This run uses the IHP SG13G2 PDK with a modified .lib file. The gates' delay, capacitance and power values were changed, so the results differ from those of the original IHP SG13G2. The other PDK files (.lef, .gds, wire RC) are unchanged.

$ cat src/rtl/mem_port_arbiter.sv
// Shared memory port arbiter: grants core (C) or debug/loader (D) port, runs a
// WAIT-cycle access from latched request fields, then pulses the owner's done.
module mem_port_arbiter #(
  parameter int AW   = 8,
  parameter int DW   = 16,
  parameter int WAIT = 2
) (
  input  logic          clk,
  input  logic          rst,
  input  logic          c_req,
  input  logic          c_we,
  input  logic [AW-1:0] c_addr,
  input  logic [DW-1:0] c_wdata,
  output logic [DW-1:0] c_rdata,
  output logic          c_done,
  input  logic          d_req,
  input  logic          d_we,
  input  logic [AW-1:0] d_addr,
  input  logic [DW-1:0] d_wdata,
  output logic [DW-1:0] d_rdata,
  output logic          d_done,
  output logic          gnt_c,
  output logic          gnt_d,
  output logic          m_en,
  output logic          m_we,
  output logic [AW-1:0] m_addr,
  output logic [DW-1:0] m_wdata,
  input  logic [DW-1:0] m_rdata,
  output logic [1:0]    state_dbg
);

  // Handshake: a requester raises *_req with stable we/addr/wdata and keeps it
  // high until its one-cycle *_done; fields are latched at grant, so later
  // changes (or dropping req) do not affect the access in flight.

  typedef enum logic [1:0] {
    IDLE = 2'd0,
    ACC  = 2'd1,
    RESP = 2'd2
  } state_t;

  localparam logic [3:0] CNT_LOAD = 4'(WAIT - 1);

  state_t        state;
  state_t        state_nx;
  logic          owner;      // 0 = core, 1 = debug
  logic          last;       // owner of the most recently completed access
  logic [3:0]    cnt;
  logic          lat_we;
  logic [AW-1:0] lat_addr;
  logic [DW-1:0] lat_wdata;
  logic          grant;
  logic          grant_d;
  logic          acc_end;

  // Arbitration on ties favours the port that did not finish last.
  always_comb begin
    grant   = 1'b0;
    grant_d = 1'b0;
    if (state == IDLE) begin
      if (c_req && d_req) begin
        grant   = 1'b1;
        grant_d = ~last;
      end else if (c_req) begin
        grant   = 1'b1;
        grant_d = 1'b0;
      end else if (d_req) begin
        grant   = 1'b1;
        grant_d = 1'b1;
      end
    end
  end

  assign acc_end = (state == ACC) && (cnt == 4'd0);

  always_ff @(posedge clk or negedge rst) begin
    if (!rst) begin
      state <= IDLE;
    end else begin
      state <= state_nx;
    end
  end

  always_comb begin
    state_nx = state;
    case (state)
      IDLE:    if (grant) state_nx = ACC;
      ACC:     if (cnt == 4'd0) state_nx = RESP;
      RESP:    state_nx = IDLE;
      default: state_nx = IDLE;
    endcase
  end

  always_ff @(posedge clk or negedge rst) begin
    if (!rst) begin
      owner     <= 1'b0;
      last      <= 1'b1;
      cnt       <= 4'd0;
      lat_we    <= 1'b0;
      lat_addr  <= '0;
      lat_wdata <= '0;
      c_rdata   <= '0;
      d_rdata   <= '0;
    end else begin
      if (grant) begin
        owner     <= grant_d;
        cnt       <= CNT_LOAD;
        lat_we    <= grant_d ? d_we : c_we;
        lat_addr  <= grant_d ? d_addr : c_addr;
        lat_wdata <= grant_d ? d_wdata : c_wdata;
      end else if (state == ACC && cnt != 4'd0) begin
        cnt <= cnt - 4'd1;
      end
      // Read data is only valid by the last access cycle.
      if (acc_end && !lat_we) begin
        if (owner) begin
          d_rdata <= m_rdata;
        end else begin
          c_rdata <= m_rdata;
        end
      end
      if (state == RESP) begin
        last <= owner;
      end
    end
  end

  always_comb begin
    m_en      = (state == ACC);
    m_we      = (state == ACC) && lat_we;
    m_addr    = (state == ACC) ? lat_addr : '0;
    m_wdata   = (state == ACC) ? lat_wdata : '0;
    gnt_c     = ((state == ACC) || (state == RESP)) && !owner;
    gnt_d     = ((state == ACC) || (state == RESP)) && owner;
    c_done    = (state == RESP) && !owner;
    d_done    = (state == RESP) && owner;
    state_dbg = state;
  end

endmodule

$ cat config.mk
export PLATFORM = ihp-sg13g2
export DESIGN_NAME = mem_port_arbiter
export DESIGN_NICKNAME = d
export VERILOG_FILES = /design/src/rtl/mem_port_arbiter.sv
export SDC_FILE = /design/constraint.sdc
export NUM_CORES = 1
export LEC_CHECK = 0
export ABC_AREA = 1
export BUFFER_PORTS_ARGS = -buffer_cell sg13g2_buf_2
export CAP_MARGIN = 10
export CORE_MARGIN = 20
export CORE_UTILIZATION = 55
export CTS_CLUSTER_DIAMETER = 50
export DETAILED_ROUTE_END_ITERATION = 12
export LIB_FILES = /design/modified/sg13g2_stdcell_typ_1p20V_25C.lib
export MAX_ROUTING_LAYER = Metal4
export PLACE_DENSITY = 0.95
export REMOVE_ABC_BUFFERS = 1
export SLEW_MARGIN = 20
export SYNTH_ARGS = -nofsm -noshare
export SYNTH_HDL_FRONTEND = slang
export SYNTH_SLANG_ARGS = --single-unit
$ cat constraint.sdc
create_clock -name clk -period 3.2 [get_ports clk]
set_clock_uncertainty 0.2 [all_clocks]
set_input_delay 0.64 -clock clk [delete_from_list [all_inputs] [get_ports clk]]
set_output_delay 0.64 -clock clk [all_outputs]
set_load 0.005 [all_outputs]
$ cat ihp-sg13g2_excerpts/config.mk
# Excerpt of ihp-sg13g2/config.mk
# The design's config.mk overrides what is set with ?=.
export DONT_USE_CELLS += \
sg13g2_lgcp_1 \
sg13g2_sighold \
sg13g2_slgcp_1 \
sg13g2_dfrbp_2
export CORE_MARGIN ?= 17.5
export PLACE_DENSITY ?= 0.65
export MIN_ROUTING_LAYER    ?= Metal2
export MAX_ROUTING_LAYER    ?= Metal5
$ cat ihp-sg13g2_excerpts/tech.lef
# Excerpt of ihp-sg13g2/lef/sg13g2_tech.lef
LAYER Metal2
  TYPE ROUTING ;
  DIRECTION VERTICAL ;
  PITCH 0.48 ;
  WIDTH 0.20 ;
END Metal2
LAYER Metal3
  TYPE ROUTING ;
  DIRECTION HORIZONTAL ;
  PITCH 0.42 ;
  WIDTH 0.20 ;
END Metal3
LAYER Metal4
  TYPE ROUTING ;
  DIRECTION VERTICAL ;
  PITCH 0.48 ;
  WIDTH 0.20 ;
END Metal4
LAYER Metal5
  TYPE ROUTING ;
  DIRECTION HORIZONTAL ;
  PITCH 0.42 ;
  WIDTH 0.20 ;
END Metal5
# Excerpt of ihp-sg13g2/lef/sg13g2_stdcell.lef
SITE CoreSite
  CLASS CORE ;
  SIZE 0.48 BY 3.78 ;
END CoreSite
$ cat ihp-sg13g2_excerpts/setRC.tcl
# Excerpt of ihp-sg13g2/setRC.tcl
# kohm/um and pF/um, for estimates until the routed wires are extracted.
set_layer_rc -layer Metal2 -resistance 2.53519E-03 -capacitance 1.69121E-04
set_layer_rc -layer Metal3 -resistance 1.54329E-03 -capacitance 1.82832E-04
set_layer_rc -layer Metal4 -resistance 6.31424E-04 -capacitance 1.66454E-04
set_layer_rc -layer Metal5 -resistance 6.84051E-04 -capacitance 8.57431E-05
set_wire_rc -signal -resistance 2.07259E-03 -capacitance 1.73072E-04
set_wire_rc -clock -resistance 2.48603E-03 -capacitance 1.44812E-04
$ cat ihp-sg13g2_excerpts/modified/cells.lib
/* modified .lib (not the original values) */
/* Excerpt of the modified library that the flow read. It holds, for a selection of cell families,
   the type with the most total area after synthesis (run 1). It also covers part of the worst setup
   path after layout (run 1). Some of that path's arcs have their delay table, with only the index
   points near the path's slews and loads. Further tables are examples, with their first few index
   points only. Other cells, attributes and tables are omitted. */
/* /design/modified/sg13g2_stdcell_typ_1p20V_25C.lib (modified) */
library (sg13g2_stdcell_typ_1p20V_25C) {
  delay_model : table_lookup;
  capacitive_load_unit (1,pf);
  leakage_power_unit : "1pW";
  time_unit : "1ns";
  voltage_unit : "1V";
  nom_voltage : 1.2;
  power_lut_template (POWER_7x7ds1) {
    variable_1 : input_transition_time;
    variable_2 : total_output_net_capacitance;
  }
  lu_table_template (TIMING_DELAY_7x7ds1) {
    variable_1 : input_net_transition;
    variable_2 : total_output_net_capacitance;
  }
  power_lut_template (passive_POWER_7x1ds1) {
    variable_1 : input_transition_time;
  }
  cell (sg13g2_a21oi_1) {
    area : 9.072;
    cell_leakage_power : 120.201;
    pin (Y) {
      direction : "output";
      function : "!((A1*A2)+B1)";
      timing () {
        related_pin : "A1";
        timing_sense : negative_unate;
        timing_type : combinational;
        cell_rise (TIMING_DELAY_7x7ds1) {
          index_1 ("0.0186, 0.0966, 0.174");
          index_2 ("0.001, 0.0234");
          values ( \
            "0.0698962, 0.266267", \
            "0.108245, 0.314631", \
            "0.129238, 0.355293" \
          );
        }
      }
    }
    pin (A1) {
      direction : "input";
      capacitance : 0.00259197;
      rise_capacitance : 0.00256789;
      fall_capacitance : 0.00261605;
    }
    pin (A2) {
      direction : "input";
      capacitance : 0.00262256;
      rise_capacitance : 0.00266241;
      fall_capacitance : 0.00258272;
    }
    pin (B1) {
      direction : "input";
      capacitance : 0.00247533;
      rise_capacitance : 0.00253597;
      fall_capacitance : 0.0024147;
    }
  }
  cell (sg13g2_and3_1) {
    area : 12.7008;
    cell_leakage_power : 156.928;
    pin (X) {
      direction : "output";
      function : "(A*B*C)";
      timing () {
        related_pin : "A";
        timing_sense : positive_unate;
        timing_type : combinational;
        cell_rise (TIMING_DELAY_7x7ds1) {
          index_1 ("0.0186, 0.0966, 0.174");
          index_2 ("0.001, 0.0234, 0.039");
          values ( \
            "0.119568, 0.220126, 0.278596", \
            "0.161861, 0.263098, 0.321952", \
            "0.192649, 0.295928, 0.354811" \
          );
        }
      }
    }
    pin (A) {
      direction : "input";
      capacitance : 0.00261179;
      rise_capacitance : 0.00260446;
      fall_capacitance : 0.00261911;
    }
    pin (B) {
      direction : "input";
      capacitance : 0.00258984;
      rise_capacitance : 0.00263323;
      fall_capacitance : 0.00254646;
    }
    pin (C) {
      direction : "input";
      capacitance : 0.00259815;
      rise_capacitance : 0.00265391;
      fall_capacitance : 0.0025424;
    }
  }
  cell (sg13g2_buf_2) {
    area : 9.072;
    pin (X) {
      direction : "output";
      function : "A";
      timing () {
        related_pin : "A";
        timing_sense : positive_unate;
        timing_type : combinational;
        cell_rise (TIMING_DELAY_7x7ds1) {
          index_1 ("0.0966, 0.174, 0.3294");
          index_2 ("0.001, 0.0468");
          values ( \
            "0.172055, 0.30309", \
            "0.216629, 0.350389", \
            "0.281137, 0.422679" \
          );
        }
        cell_fall (TIMING_DELAY_7x7ds1) {
          index_1 ("0.174, 0.3294");
          index_2 ("0.001, 0.0468");
          values ( \
            "0.222975, 0.342069", \
            "0.284895, 0.412743" \
          );
        }
      }
    }
    pin (A) {
      direction : "input";
      capacitance : 0.00230495;
      rise_capacitance : 0.00234344;
      fall_capacitance : 0.00226646;
    }
  }
  cell (sg13g2_buf_8) {
    area : 23.5872;
    cell_leakage_power : 858.936;
    pin (X) {
      direction : "output";
      function : "A";
    }
    pin (A) {
      direction : "input";
      capacitance : 0.00753789;
      rise_capacitance : 0.00766379;
      fall_capacitance : 0.00741199;
    }
  }
  cell (sg13g2_dfrbpq_1) {
    area : 48.9888;
    cell_leakage_power : 704.512;
    pin (Q) {
      direction : "output";
      function : "IQ";
      timing () {
        related_pin : "CLK";
        timing_sense : non_unate;
        timing_type : rising_edge;
        cell_rise (TIMING_DELAY_7x7ds1) {
          index_1 ("0.0186, 0.0966");
          index_2 ("0.001, 0.0234, 0.039");
          values ( \
            "0.193827, 0.274729, 0.328441", \
            "0.240415, 0.32203, 0.375886" \
          );
        }
      }
    }
    pin (CLK) {
      direction : "input";
      capacitance : 0.00238192;
      rise_capacitance : 0.00255364;
      fall_capacitance : 0.00218159;
      internal_power () {
        rise_power (passive_POWER_7x1ds1) {
          index_1 ("0.0186, 0.0966");
          values ( \
            "0.0102735, 0.00991427" \
          );
        }
      }
    }
    pin (D) {
      direction : "input";
      capacitance : 0.00122087;
      rise_capacitance : 0.0012122;
      fall_capacitance : 0.00122956;
    }
    pin (RESET_B) {
      direction : "input";
      capacitance : 0.00437453;
      rise_capacitance : 0.00438307;
      fall_capacitance : 0.00436741;
    }
    ff (IQ,IQN) {
      clear : "RESET_B'";
      clocked_on : "CLK";
      next_state : "D";
    }
  }
  cell (sg13g2_inv_1) {
    area : 5.4432;
    cell_leakage_power : 97.655;
    pin (Y) {
      direction : "output";
      function : "!(A)";
      timing () {
        related_pin : "A";
        timing_sense : negative_unate;
        timing_type : combinational;
        cell_fall (TIMING_DELAY_7x7ds1) {
          index_1 ("0.174, 0.3294");
          index_2 ("0.0234, 0.039, 0.0648");
          values ( \
            "0.209615, 0.270717, 0.358604", \
            "0.279919, 0.358742, 0.465405" \
          );
        }
      }
      internal_power () {
        related_pin : "A";
        rise_power (POWER_7x7ds1) {
          index_1 ("0.0186, 0.0966");
          index_2 ("0.001, 0.0234");
          values ( \
            "0.00141208, 0.00181585", \
            "0.00141167, 0.00159109" \
          );
        }
      }
    }
    pin (A) {
      direction : "input";
      capacitance : 0.00249468;
      rise_capacitance : 0.0025397;
      fall_capacitance : 0.00244967;
    }
  }
  cell (sg13g2_inv_2) {
    area : 7.2576;
    pin (Y) {
      direction : "output";
      function : "!(A)";
      timing () {
        related_pin : "A";
        timing_sense : negative_unate;
        timing_type : combinational;
        cell_fall (TIMING_DELAY_7x7ds1) {
          index_1 ("0.0966, 0.174");
          index_2 ("0.001, 0.0468, 0.078");
          values ( \
            "0.047221, 0.161804, 0.213955", \
            "0.0592878, 0.208642, 0.269945" \
          );
        }
      }
    }
    pin (A) {
      direction : "input";
      capacitance : 0.00493715;
      rise_capacitance : 0.00502547;
      fall_capacitance : 0.00484881;
    }
  }
  cell (sg13g2_nand2_1) {
    area : 7.2576;
    cell_leakage_power : 121.056;
    pin (Y) {
      direction : "output";
      function : "!(A*B)";
      timing () {
        related_pin : "A";
        timing_sense : negative_unate;
        timing_type : combinational;
        cell_rise (TIMING_DELAY_7x7ds1) {
          index_1 ("0.0186, 0.0966, 0.174");
          index_2 ("0.001, 0.0234");
          values ( \
            "0.0356673, 0.136371", \
            "0.0686178, 0.203335", \
            "0.0850615, 0.256394" \
          );
        }
      }
    }
    pin (A) {
      direction : "input";
      capacitance : 0.00256848;
      rise_capacitance : 0.0026056;
      fall_capacitance : 0.00253136;
    }
    pin (B) {
      direction : "input";
      capacitance : 0.00265053;
      rise_capacitance : 0.00275547;
      fall_capacitance : 0.00254558;
    }
  }
  cell (sg13g2_nor2_1) {
    area : 7.2576;
    pin (Y) {
      direction : "output";
      function : "!(A+B)";
      timing () {
        related_pin : "B";
        timing_sense : negative_unate;
        timing_type : combinational;
        cell_rise (TIMING_DELAY_7x7ds1) {
          index_1 ("0.0186, 0.0966, 0.174");
          index_2 ("0.001, 0.0234, 0.039");
          values ( \
            "0.0510389, 0.241753, 0.371487", \
            "0.0839784, 0.292591, 0.422469", \
            "0.101771, 0.340487, 0.472218" \
          );
        }
      }
    }
    pin (A) {
      direction : "input";
      capacitance : 0.00249336;
      rise_capacitance : 0.00246999;
      fall_capacitance : 0.00251673;
    }
    pin (B) {
      direction : "input";
      capacitance : 0.00239363;
      rise_capacitance : 0.00245407;
      fall_capacitance : 0.00233318;
    }
  }
  cell (sg13g2_nor2_2) {
    area : 10.8864;
    pin (Y) {
      direction : "output";
      function : "!(A+B)";
      timing () {
        related_pin : "B";
        timing_sense : negative_unate;
        timing_type : combinational;
        cell_rise (TIMING_DELAY_7x7ds1) {
          index_1 ("0.0186, 0.0966");
          index_2 ("0.0234, 0.039");
          values ( \
            "0.143017, 0.208764", \
            "0.191868, 0.259092" \
          );
        }
      }
    }
    pin (A) {
      direction : "input";
      capacitance : 0.00475872;
      rise_capacitance : 0.00472123;
      fall_capacitance : 0.00479621;
    }
    pin (B) {
      direction : "input";
      capacitance : 0.00459554;
      rise_capacitance : 0.00471592;
      fall_capacitance : 0.00447516;
    }
  }
  cell (sg13g2_nor2b_1) {
    area : 9.072;
    cell_leakage_power : 140.679;
    pin (Y) {
      direction : "output";
      function : "!(A+!B_N)";
      internal_power () {
        related_pin : "B_N";
        rise_power (POWER_7x7ds1) {
          index_1 ("0.0186, 0.0966, 0.174");
          index_2 ("0.001, 0.0234");
          values ( \
            "0.00454047, 0.00471453", \
            "0.0044368, 0.00465958", \
            "0.00440209, 0.00460672" \
          );
        }
      }
    }
    pin (A) {
      direction : "input";
      capacitance : 0.00239725;
      rise_capacitance : 0.00245785;
      fall_capacitance : 0.00233666;
    }
    pin (B_N) {
      direction : "input";
      capacitance : 0.00185806;
      rise_capacitance : 0.00188283;
      fall_capacitance : 0.00183331;
    }
  }
  cell (sg13g2_o21ai_1) {
    area : 9.072;
    cell_leakage_power : 231.751;
    pin (Y) {
      direction : "output";
      function : "!((A1+A2)*B1)";
      timing () {
        related_pin : "A1";
        timing_sense : negative_unate;
        timing_type : combinational;
        cell_rise (TIMING_DELAY_7x7ds1) {
          index_1 ("0.0186, 0.0966");
          index_2 ("0.001, 0.0234, 0.039");
          values ( \
            "0.103604, 0.346622, 0.513025", \
            "0.14779, 0.39685, 0.563692" \
          );
        }
      }
    }
    pin (A1) {
      direction : "input";
      capacitance : 0.00225894;
      rise_capacitance : 0.002321;
      fall_capacitance : 0.00219688;
    }
    pin (A2) {
      direction : "input";
      capacitance : 0.0022382;
      rise_capacitance : 0.00236345;
      fall_capacitance : 0.00211295;
    }
    pin (B1) {
      direction : "input";
      capacitance : 0.00215045;
      rise_capacitance : 0.00221075;
      fall_capacitance : 0.00209016;
    }
  }
  cell (sg13g2_xor2_1) {
    area : 14.5152;
    cell_leakage_power : 203.299;
    pin (X) {
      direction : "output";
      function : "(A^B)";
      timing () {
        related_pin : "A";
        timing_sense : non_unate;
        timing_type : combinational;
        cell_rise (TIMING_DELAY_7x7ds1) {
          index_1 ("0.0186, 0.0966, 0.174");
          index_2 ("0.001, 0.0234, 0.039");
          values ( \
            "0.0634243, 0.20592, 0.303516", \
            "0.0943268, 0.241668, 0.339581", \
            "0.113238, 0.27176, 0.370493" \
          );
        }
      }
    }
    pin (A) {
      direction : "input";
      capacitance : 0.00453876;
      rise_capacitance : 0.00459278;
      fall_capacitance : 0.00448474;
    }
    pin (B) {
      direction : "input";
      capacitance : 0.00405713;
      rise_capacitance : 0.00412125;
      fall_capacitance : 0.00399302;
    }
  }
}
# results with the modified .lib
== Use of the excerpt's cells after synthesis (run 1) ==
Cells by type
  dfrbpq_1: count 65, total area 3184.3 um^2
  nor2b_1: count 52, total area 471.7 um^2
  inv_1: count 86, total area 468.1 um^2
  o21ai_1: count 34, total area 308.4 um^2
  nand2_1: count 42, total area 304.8 um^2
  nor2_1: count 29, total area 210.5 um^2
  buf_8: count 8, total area 188.7 um^2
  nor2_2: count 4, total area 43.5 um^2
  xor2_1: count 2, total area 29.0 um^2
  a21oi_1: count 3, total area 27.2 um^2
  buf_2: count 2, total area 18.1 um^2
  and3_1: count 1, total area 12.7 um^2
  inv_2: count 1, total area 7.3 um^2
  types not in the excerpt (6): count 90, total area 858.2 um^2
  total: count 419, total area 6132.7 um^2

== Slew, load and delay along the final worst setup path (run 1) ==
Loads are pin plus wire capacitance. Wire resistance can move a delay away from a plain table lookup.
Start of the path
  path type: reg2out
  launch clock arrival: 0.6382 ns
Arc by arc
  dfrbpq_1: pins CLK->Q, edges rise->rise, input wire delay 0.0000 ns, slew at the input 0.0690 ns, load capacitance 0.0204 pF, arc delay 0.2943 ns, arrival at the output 0.9325 ns
  inv_2: pins A->Y, edges rise->fall, input wire delay 0.0004 ns, slew at the input 0.1120 ns, load capacitance 0.0091 pF, arc delay 0.0711 ns, arrival at the output 1.0040 ns
  nor2_2: pins B->Y, edges fall->rise, input wire delay 0.0001 ns, slew at the input 0.0475 ns, load capacitance 0.0272 pF, arc delay 0.1771 ns, arrival at the output 1.1812 ns
  inv_1: pins A->Y, edges rise->fall, input wire delay 0.0002 ns, slew at the input 0.1836 ns, load capacitance 0.0410 pF, arc delay 0.2827 ns, arrival at the output 1.4641 ns
  buf_2: pins A->X, edges fall->fall, input wire delay 0.0007 ns, slew at the input 0.2141 ns, load capacitance 0.0336 pF, arc delay 0.3247 ns, arrival at the output 1.7894 ns
  nor2_1: pins B->Y, edges fall->rise, input wire delay 0.0010 ns, slew at the input 0.1250 ns, load capacitance 0.0050 pF, arc delay 0.1298 ns, arrival at the output 1.9201 ns
  buf_2: pins A->X, edges rise->rise, input wire delay 0.0000 ns, slew at the input 0.1090 ns, load capacitance 0.0103 pF, arc delay 0.2058 ns, arrival at the output 2.1259 ns
At the end point
  arrival: 2.1261 ns
  required time: 2.3600 ns
  setup slack: 0.2339 ns

# results with the modified .lib
==> metrics.md, run 1 <==
| Metric | Value |
|---|---|
| Maximum vdd drop | 3920 uV |
| Number of well taps | 0 |
| WL/cell | 23.9 um |
| Max-fanout violation count | 1 |
| Sink Count | 65 |
| Clock root buffer | buf_4 |
| Share of layout cells above drive strength 1 | 0.301 |
| Clock transition at path regs | 0.07 ns |
| First-pass iteration count of the detailed router | 4 |
| Yosys reg bits | 65 |
| Power Total | 3.25 mW |
| Yosys warning count | 1 |
| Drt via density | 5.29 |
| Largest area contributor in the netlist | dfrbpq_1 |
| Period utilization | 0.927 |
| Postcts setup bufs | 0 |
| Die area | 0.0212 sq mm |
| Worst Hold Depth | 3 |
| Critical path arrival | 2.13 ns |
| Startpoint types | flip-flop |
| Synth top cells by count | 86 x inv_1, 65 x dfrbpq_1, 52 x nor2b_1, 51 x nor3_1, 42 x nand2_1 |
| Mapped cell area | 0.00613 sq mm |
| HP Class | in2reg |
| Cell Pwr Density | 410 mW/mm^2 |
| Vias in the first global route | 3541 |
| Synth cell types | 19 |
| Flop2flop setup slack | 0.79 ns |
| Global-route total usage across every layer | 0.134 |
| Total wire length | 14800 um |
| CP Class | reg2out |
| Final HPWL DP | 11800 um |
| Fin Setup TNS | 0 ns |
| Htree depth | 4 |
| Clock latency on the worst-skew pair | 0.64 ns |
| Worst Tran Pin Value | 0.585 ns |
| FP Rows | 27 |
| Slew Viols, Final | 0 |
| Top-area cell type share of the netlist area | 0.519 |
| Synth-to-layout area growth | 29.3% |
| Final hold viol count | 0 |
| TritonCTS clock tree | built |
| Crit path required time | 2.36 ns |
| CTS Buf Count | 17 |
| Core Region | 0.0107 sq mm |
| Drc violations | 0 |
| N_diodes | 0 |
| First-pass GRT wire length | 23000 um |
| GPL Wtd Cong | 0.766 |
| DRT iter0 DRCs | 182 |
| Leak | 271 nW |
| Initial antenna violation count | 0 |
| Total Nets Final | 674 |
| Failing checks | fanout limit |
| Die X | 146 um |
| Total global routing overflow | 0 |
| Sequential-to-total area share from yosys stat | 0.519 |
| Via Count | 3261 |
| Ys flop type | dfrbpq_1 |
| Mapped Avg Cell Area | 14.6 sq um |
| Post-route ant nets | 0 |
| Fmax | 0.337 GHz |
| Worst setup EP type | primary output |
| Unrepaired setup endpoints after global routing | false |
| R2R depth | 8 |
| Die Height | 146 um |
| Synth area leaders | dfrbpq_1 52%, nor2b_1 7.7%, inv_1 7.6% |
| Worst slew margin | 0.767 |
| # port buffers | 133 |
| Fillcell total | 500 |
| Status | complete, but fails checks |
| Count leader, synth | inv_1 |
| Largest net degree at the start of global routing | 17 |
| Initial Utilization | 0.572 |
| Count of final setup violators | 0 |
| Post-layout min period | 2.97 ns |
| Max FO, Critical Path | 8 |
| Deepest clock path buffer count | 2 |
| Synth Instances | 419 |
| Max-cap viol count | 0 |
| # IOs | 134 |
==> final timing paths <==
check,start,to
hold reg to reg,c_rdata[10],c_rdata[10]
min in group asynchronous,rst,lat_addr[3]
max in group asynchronous,rst,cnt[2]
setup / recovery,state_dbg[0],m_addr[3]
setup reg to reg,state_dbg[0],c_rdata[13]
hold / removal,m_rdata[10],c_rdata[10]
==> registers in the layout, indices dropped and copies added (netlist names) <==
name	flops
lat_addr	8
lat_we	1
d_rdata	16
state_dbg	2
cnt	4
owner	1
last	1
c_rdata	16
lat_wdata	16
==> through the flow <==
step	std cells	instance area, sq um	util	hold WS [ns]	worst slack (ns)
after floorplan	398	5850	-	0.126	0.0359
after global placement	583	7440	0.693	0.163	0.714
after detailed placement	585	7450	0.695	0.181	0.431
after CTS	617	7930	0.739	0.0649	0.150
after global routing	617	7930	0.739	0.0472	0.0126
final	617	7930	0.739	0.0850	0.234
==> final cells by class <==
| type | count | area (sq um) | share of cell area |
|---|---|---|---|
| timing repair buffer | 187 | 1610 | 0.203 |
| clock inverter | 15 | 81.6 | 0.0103 |
| sequential | 65 | 3180 | 0.402 |
| multi-input combinational | 246 | 2190 | 0.276 |
| clock buffer | 17 | 392 | 0.0494 |
| inverter | 87 | 475 | 0.0599 |
==> placed cells by master (no fill, tap or decap) <==
master	n
buf_1	47
inv_2	1
nor3_1	51
nor2b_1	52
nor2_2	4
buf_8	16
dfrbpq_1	65
nand2_1	42
a21o_1	2
nand3_1	2
and3_1	1
o21ai_1	34
nor2_1	29
nor3_2	2
buf_4	1
a21oi_1	3
xor2_1	2
nand2_2	22
buf_2	140
inv_1	101
==> worst max-delay path, stage by stage (launching register included) <==
cell	delay, ns
dfrbpq_1	0.29
inv_2	0.07
nor2_2	0.18
inv_1	0.28
buf_2	0.32
nor2_1	0.13
buf_2	0.21
==> kinds of logic (layout without fill, tap and decap cells) <==
group                     count (synthesis)  in the layout  share of synthesized area
AOI/OAI and AO/OA                        39             39                     0.0589
xor gates and xnor gates                  2              2                    0.00473
buffers and inverters                   108            306                      0.124
DFF                                      65             65                      0.519
and+or+nand+nor                         205            205                      0.293
==> per-layer routing <==
metal,vias up,global-route usage,routed length [um],share of wire
Metal1,1706,-,-,-
Metal2,1480,0.230,7430,0.50
Metal5,-,-,0,0
Metal3,75,0.162,7000,0.47
Metal4,0,0.000433,324,0.022
==> power by group <==
group	internal (mW)	total, mW	switching, mW
clock	0.327	0.545	0.217
combinational	0.490	1.09	0.601
sequential	1.51	1.61	0.107
==> timing repair <==
item | 4_1_cts | 5_1_grt
setup endpoints to repair | 0 | 9
hold endpoints to repair | 0 | 0
hold buffers | 0 | 0
resized for setup | 0 | 2
Note: power is estimated with default switching activity, not from simulation.
==> run 2: changes to the inputs <==
==> constraint.sdc (replaced) <==
create_clock -name clk -period 3.2 [get_ports clk]
set_clock_uncertainty 0.2 [all_clocks]
set_input_delay 0.16 -clock clk [delete_from_list [all_inputs] [get_ports clk]]
set_output_delay 0.16 -clock clk [all_outputs]
set_load 0.005 [all_outputs]
# results with the modified .lib
==> metrics.md, run 2 (synthesized netlist as in run 1, its figures left out) <==
| Metric | Value |
|---|---|
| Status | complete, but fails checks |
| Failing checks | fanout limit |
| Slowest CP cell | dlygate4sd3_1 |
| Fin Setup TNS | 0 ns (unchanged) |
| Slew Viols, Final | 0 (unchanged) |
| First-pass GRT wire length | 26700 um (+16%) |
| Crit path required time | 3.49 ns (+1.13 ns) |
| Share of layout cells above drive strength 1 | 0.268 (-0.0337) |
| NetSw | 1.01 mW (+9.6%) |
| Max incr delay on CP | 0.78 ns (+0.46 ns) |
| Total wire length | 17500 um (+19%) |
| Die X | 146 um (unchanged) |
| Post-layout min period | 2.94 ns (-0.0238 ns) |
| Unrepaired setup endpoints after global routing | false |
| Critical path's top delay family | buffers and inverters |
| Worst hold slack | 0.0918 ns (+0.00685 ns) |
| Fmax | 0.340 GHz (+0.81%) |
| Crit-path cells | nor2b_1, buf_1, buf_1, nor3_1, nor3_1, dlygate4sd3_1, nor2b_1 |
| Htree depth | 4 (unchanged) |
| Post-route ant nets | 0 (unchanged) |
| Crit path buffers/inverters | 3 (-1) |
| Clock latency on the worst-skew pair | 0.62 ns (-0.02 ns) |
| CP Class | reg2reg |
| Clock transition at path regs | 0.07 ns (about the same) |
| Commonest cells after routing, fill and taps aside | 135 x buf_2, 101 x inv_1, 67 x dlygate4sd3_1 |
| Synth-to-layout area growth | 46.1% |
| Worst slew margin | 0.774 (+0.00736) |
| Drt via density | 5.59 (+5.7%) |
| Worst Tran Pin Value | 0.566 ns (-0.0185 ns) |
| HP Class | in2reg |
| Total global routing overflow | 0 (unchanged) |
| Max-cap viol count | 0 (unchanged) |
| Max-fanout violation count | 1 (unchanged) |
| Critical path arrival | 3.23 ns (+1.10 ns) |
| Deepest clock path buffer count | 2 (unchanged) |
| Drc violations | 0 (unchanged) |
| Final hold viol count | 0 (unchanged) |
| Die Height | 146 um (unchanged) |
| N_diodes | 0 (unchanged) |
| Core Region | 0.0107 sq mm (unchanged) |
| Postcts setup bufs | 0 (unchanged) |
| Global-route total usage across every layer | 0.156 (+0.0222) |
| Leak | 246 nW (-9.5%) |
| Die area | 0.0212 sq mm (unchanged) |
| First-pass iteration count of the detailed router | 4 (unchanged) |
| Combinational cell fraction of total power | 0.369 (+0.033) |
| Vias in the first global route | 3781 (+6.8%) |
| Clock power frac | 0.159 (-0.009) |
| Initial antenna violation count | 0 (unchanged) |
| # IOs | 134 (unchanged) |
| FP Rows | 27 (unchanged) |
| Initial Utilization | 0.572 (unchanged) |
| Commonest non-fill, non-tap cell in the layout | buf_2 |
| TritonCTS clock tree | built |
| Hold-fix buffers, CTS | 67 (+67) |
| Startpoint types | flip-flop |
| Seq pwr share | 0.472 (-0.025) |
| Maximum vdd drop | 3350 uV (-15%) |
| GPL Wtd Cong | 0.760 (-0.80%) |
| CTS Buf Count | 17 (unchanged) |
| Cell Pwr Density | 384 mW/mm^2 (-6.3%) |
| # port buffers | 133 (unchanged) |
| Via Count | 3777 (+16%) |
| Count of final setup violators | 0 (unchanged) |
| Number of well taps | 0 (unchanged) |
| Sink Count | 65 (unchanged) |
| DRT iter0 DRCs | 316 (+74%) |
| Switching share of total power | 0.295 (+0.0101) |
| Int Power | 2.43 mW (+4.3%) |
| Period utilization | 0.919 (-0.00743) |
| Largest registers | c_rdata x16, d_rdata x16, lat_wdata x16 |
| Worst setup EP type | flip-flop |
| Total Nets Final | 733 (+8.8%) |
| Resized cells post-CTS | 0 (unchanged) |
| Clock root buffer | buf_4 |
| Final HPWL DP | 11500 um (-3.3%) |
| WL/cell | 25.9 um (+8.3%) |
| Largest net degree at the start of global routing | 17 (unchanged) |
| Max FO, Critical Path | 8 (unchanged) |
run 2: final cells by class:
class | instances | area [sq um]
fillers | 364 | 1770
flip-flops and latches | 65 | 3180
repair buffers | 246 | 2640
inverters | 87 | 475
clock inverters | 15 | 81.6
clock buffers | 17 | 392
multi-input cells | 246 | 2190
run 2: final timing paths:
kind	start	to	slack (ns)	depth (start not counted)
worst max-delay path	last	lat_addr[3]	0.26	7
worst min-delay path	c_req	lat_wdata[6]	0.09	4
worst max register to register	last	lat_addr[3]	0.26	7
worst min register to register	cnt[3]	state_dbg[1]	0.21	1
max in group asynchronous	rst	d_rdata[6]	1.37	4
min in group asynchronous	rst	lat_addr[7]	0.43	2
run 2: metal layers:
| layer | GRT usage | vias up | part of all wire | wire length [um] |
|---|---|---|---|---|
| Metal1 | - | 1824 | - | - |
| Metal4 | 0.00692 | 0 | 0.061 | 1060 |
| Metal2 | 0.286 | 1767 | 0.51 | 8840 |
| Metal5 | - | - | 0 | 0 |
| Metal3 | 0.170 | 186 | 0.43 | 7600 |
run 2: stage by stage:
stage                     total power [mW]   util  setup WS, ns  cells  area, sq um
after detailed placement              2.70  0.689          1.02    577         7390
after global placement                2.64  0.689          1.06    577         7390
after CTS                             3.37  0.835         0.431    676         8960
final                                 3.44  0.835         0.258    676         8960
after global routing                  3.63  0.835        0.0538    676         8960
after floorplan                       2.17      -         0.516    398         5850
run 2: tightest hold or removal path, cell delays in order:
cell and delay [ns]:
buf_2 0.10, o21ai_1 0.31, nand2_1 0.14, nor2b_1 0.13
run 2: power groups by stage:
| stage | clock, mW | combinational (mW) | sequential, mW |
|---|---|---|---|
| floorplan | 0 | 0.551 | 1.61 |
| global placement | 0 | 1.03 | 1.62 |
| detailed placement | 0 | 1.07 | 1.63 |
| CTS | 0.549 | 1.21 | 1.61 |
| global route | 0.591 | 1.40 | 1.64 |
| finish | 0.545 | 1.27 | 1.62 |
==> run 3: changes to the inputs <==
--- a/config.mk
+++ b/config.mk
@@ -12,6 +12,7 @@
 export CORE_UTILIZATION = 55
 export CTS_CLUSTER_DIAMETER = 50
 export DETAILED_ROUTE_END_ITERATION = 12
+export GPL_TIMING_DRIVEN = 0
 export LIB_FILES = /design/modified/sg13g2_stdcell_typ_1p20V_25C.lib
 export MAX_ROUTING_LAYER = Metal4
 export PLACE_DENSITY = 0.95
# results with the modified .lib
==> metrics.md, run 3 (synthesized netlist as in run 1, its figures left out) <==
| Metric | Value |
|---|---|
| Worst slew margin | 0.823 (+0.0491) |
| Core Region | 0.0107 sq mm (unchanged) |
| Post-route ant nets | 0 (unchanged) |
| Total wire length | 19300 um (+11%) |
| Initial Utilization | 0.572 (unchanged) |
| Int Power | 2.38 mW (-1.9%) |
| Synth-to-layout area growth | 46.2% (about the same) |
| WL/cell | 28.7 um (+11%) |
| CP Class | in2reg |
| Die X | 146 um (unchanged) |
| NetSw | 1.05 mW (+3.4%) |
| First-pass iteration count of the detailed router | 6 (+2) |
| Crit path required time | 3.48 ns (about the same) |
| Vias in the first global route | 4007 (+6.0%) |
| Drt via density | 5.87 (+5.1%) |
| Max-cap viol count | 0 (unchanged) |
| Worst setup EP type | flip-flop |
| # IOs | 134 (unchanged) |
| Unrepaired setup endpoints after global routing | false |
| DRT iter0 DRCs | 362 (+15%) |
| Final hold viol count | 0 (unchanged) |
| Commonest non-fill, non-tap cell in the layout | buf_2 |
| Max-fanout violation count | 1 (unchanged) |
| Switching share of total power | 0.306 (+0.0111) |
| Seq pwr share | 0.472 (about the same) |
| R2R depth | 8 (+1) |
| Critical Path Start | d_req |
| Final HPWL DP | 11700 um (+2.2%) |
| Leak | 250 nW (+1.8%) |
| Startpoint types | input pin |
| DR WL Metal4 | 1700 um (+60%) |
| Maximum vdd drop | 4460 uV (+33%) |
| Clock root buffer | buf_4 |
| Slew Viols, Final | 0 (unchanged) |
| FP Rows | 27 (unchanged) |
| Worst Tran Pin Value | 0.443 ns (-0.123 ns) |
| Status | complete, but fails checks |
| Htree depth | 4 (unchanged) |
| Global-route total usage across every layer | 0.173 (+0.0173) |
| Fmax | 0.333 GHz (-1.9%) |
| Largest net degree at the start of global routing | 17 (unchanged) |
| Cell Pwr Density | 383 mW/mm^2 (-0.37%) |
| Count of final setup violators | 0 (unchanged) |
| Share of layout cells above drive strength 1 | 0.274 (+0.00632) |
| Total global routing overflow | 0 (unchanged) |
| Max FO, Critical Path | 8 (unchanged) |
| Initial antenna violation count | 0 (unchanged) |
| Failing checks | fanout limit |
| Flop2flop setup slack | 0.23 ns (-0.03 ns) |
| Drc violations | 0 (unchanged) |
| Total Nets Final | 732 (-0.14%) |
| Fin Setup TNS | 0 ns (unchanged) |
| Worst r2r src | state_dbg[1] |
| Commonest cells after routing, fill and taps aside | 138 x buf_2, 101 x inv_1, 67 x dlygate4sd3_1 |
| First-pass GRT wire length | 29200 um (+9.6%) |
| Deepest clock path buffer count | 2 (unchanged) |
| N_diodes | 0 (unchanged) |
| CTS Buf Count | 17 (unchanged) |
| Period utilization | 0.937 (+0.0180) |
| Crit path to | lat_wdata[10] |
| Power Total | 3.43 mW (-0.30%) |
| Clock transition at path regs | 0.07 ns (about the same) |
| HP Class | in2reg |
| Sink Count | 65 (unchanged) |
| Largest registers | c_rdata x16, d_rdata x16, lat_wdata x16 |
| Die Height | 146 um (unchanged) |
| Metal3 wire length | 8240 um (+8.4%) |
| Combinational cell fraction of total power | 0.367 (-0.002) |
| Post-layout min period | 3.00 ns (+0.0575 ns) |
| Die area | 0.0212 sq mm (unchanged) |
| Clock power frac | 0.162 (+0.003) |
| Critical path arrival | 3.28 ns (+0.05 ns) |
| GPL Wtd Cong | 0.762 (+0.26%) |
| # port buffers | 133 (unchanged) |
| Number of well taps | 0 (unchanged) |
| Clock latency on the worst-skew pair | 0.65 ns (+0.03 ns) |
| Postcts setup bufs | 0 (unchanged) |
| Reg2reg end | lat_wdata[10] |
| TritonCTS clock tree | built |
| Via Count | 3963 (+4.9%) |
| Metal2 WL | 9400 um (+6.3%) |
[run 3: cell types whose count changed in the layout (fill, tap and decap cells not counted), sizes merged]
cell	change
buf	-1
[run 3: area by class of cell]
cell class | instances | area, sq um
flip-flops and latches | 65 | 3180
clock inverters | 15 | 81.6
multi-input cells | 246 | 2190
fillers | 349 | 1770
repair buffers | 245 | 2640
clock buffers | 17 | 392
inverters | 87 | 475
[run 3: power by group through the flow]
stage	clock [mW]	sequential, mW	combinational (mW)
finish	0.555	1.62	1.26
detailed placement	0	1.63	1.09
global placement	0	1.62	1.05
floorplan	0	1.61	0.551
global route	0.597	1.64	1.37
CTS	0.556	1.61	1.17
[run 3: layer usage]
metal   share of wire  up-vias  GRT usage
Metal5              0        -          -
Metal4          0.088        0     0.0167
Metal3           0.43      288      0.177
Metal2           0.49     1854      0.324
Metal1              -     1821          -
[run 3: worst max-delay path, stage by stage]
cell	delay (ns)
dlygate4sd3_1	0.66
buf_2	0.18
o21ai_1	0.14
buf_1	0.35
buf_1	0.34
buf_1	0.38
nor3_1	0.17
dlygate4sd3_1	0.78
nor2b_1	0.13
[run 3: worst min path at each step]
stage / from / endpoint / slack, ns / cells past startpoint
6_report: c_req / lat_wdata[1] / 0.12 / 5
5_1_grt: c_req / lat_wdata[1] / 0.14 / 5
4_1_cts: d_req / lat_wdata[1] / 0.11 / 5
3_5_place_dp: cnt[3] / state_dbg[1] / 0.15 / 1
3_3_place_gp: cnt[3] / state_dbg[1] / 0.15 / 1
2_1_floorplan: rst / c_rdata[0] / 0.08 / 0
[run 3: per-stage QoR]
step | utilization | instance area [sq um] | std cells | setup WS, ns | hold WS, ns
floorplan | - | 5850 | 398 | 0.516 | 0.0803
global placement | 0.657 | 7050 | 531 | -0.590 | 0.146
detailed placement | 0.688 | 7390 | 577 | 0.478 | 0.148
CTS | 0.833 | 8940 | 675 | 0.221 | 0.109
global route | 0.835 | 8960 | 675 | 0.0446 | 0.143
finish | 0.835 | 8960 | 675 | 0.200 | 0.122
[run 3: what timing repair did]
item                                   in CTS  in global routing
hold buffers                               66                  2
resized for setup                           0                  7
setup endpoints to repair                   0                 13
endpoints found under the hold margin      57                  2
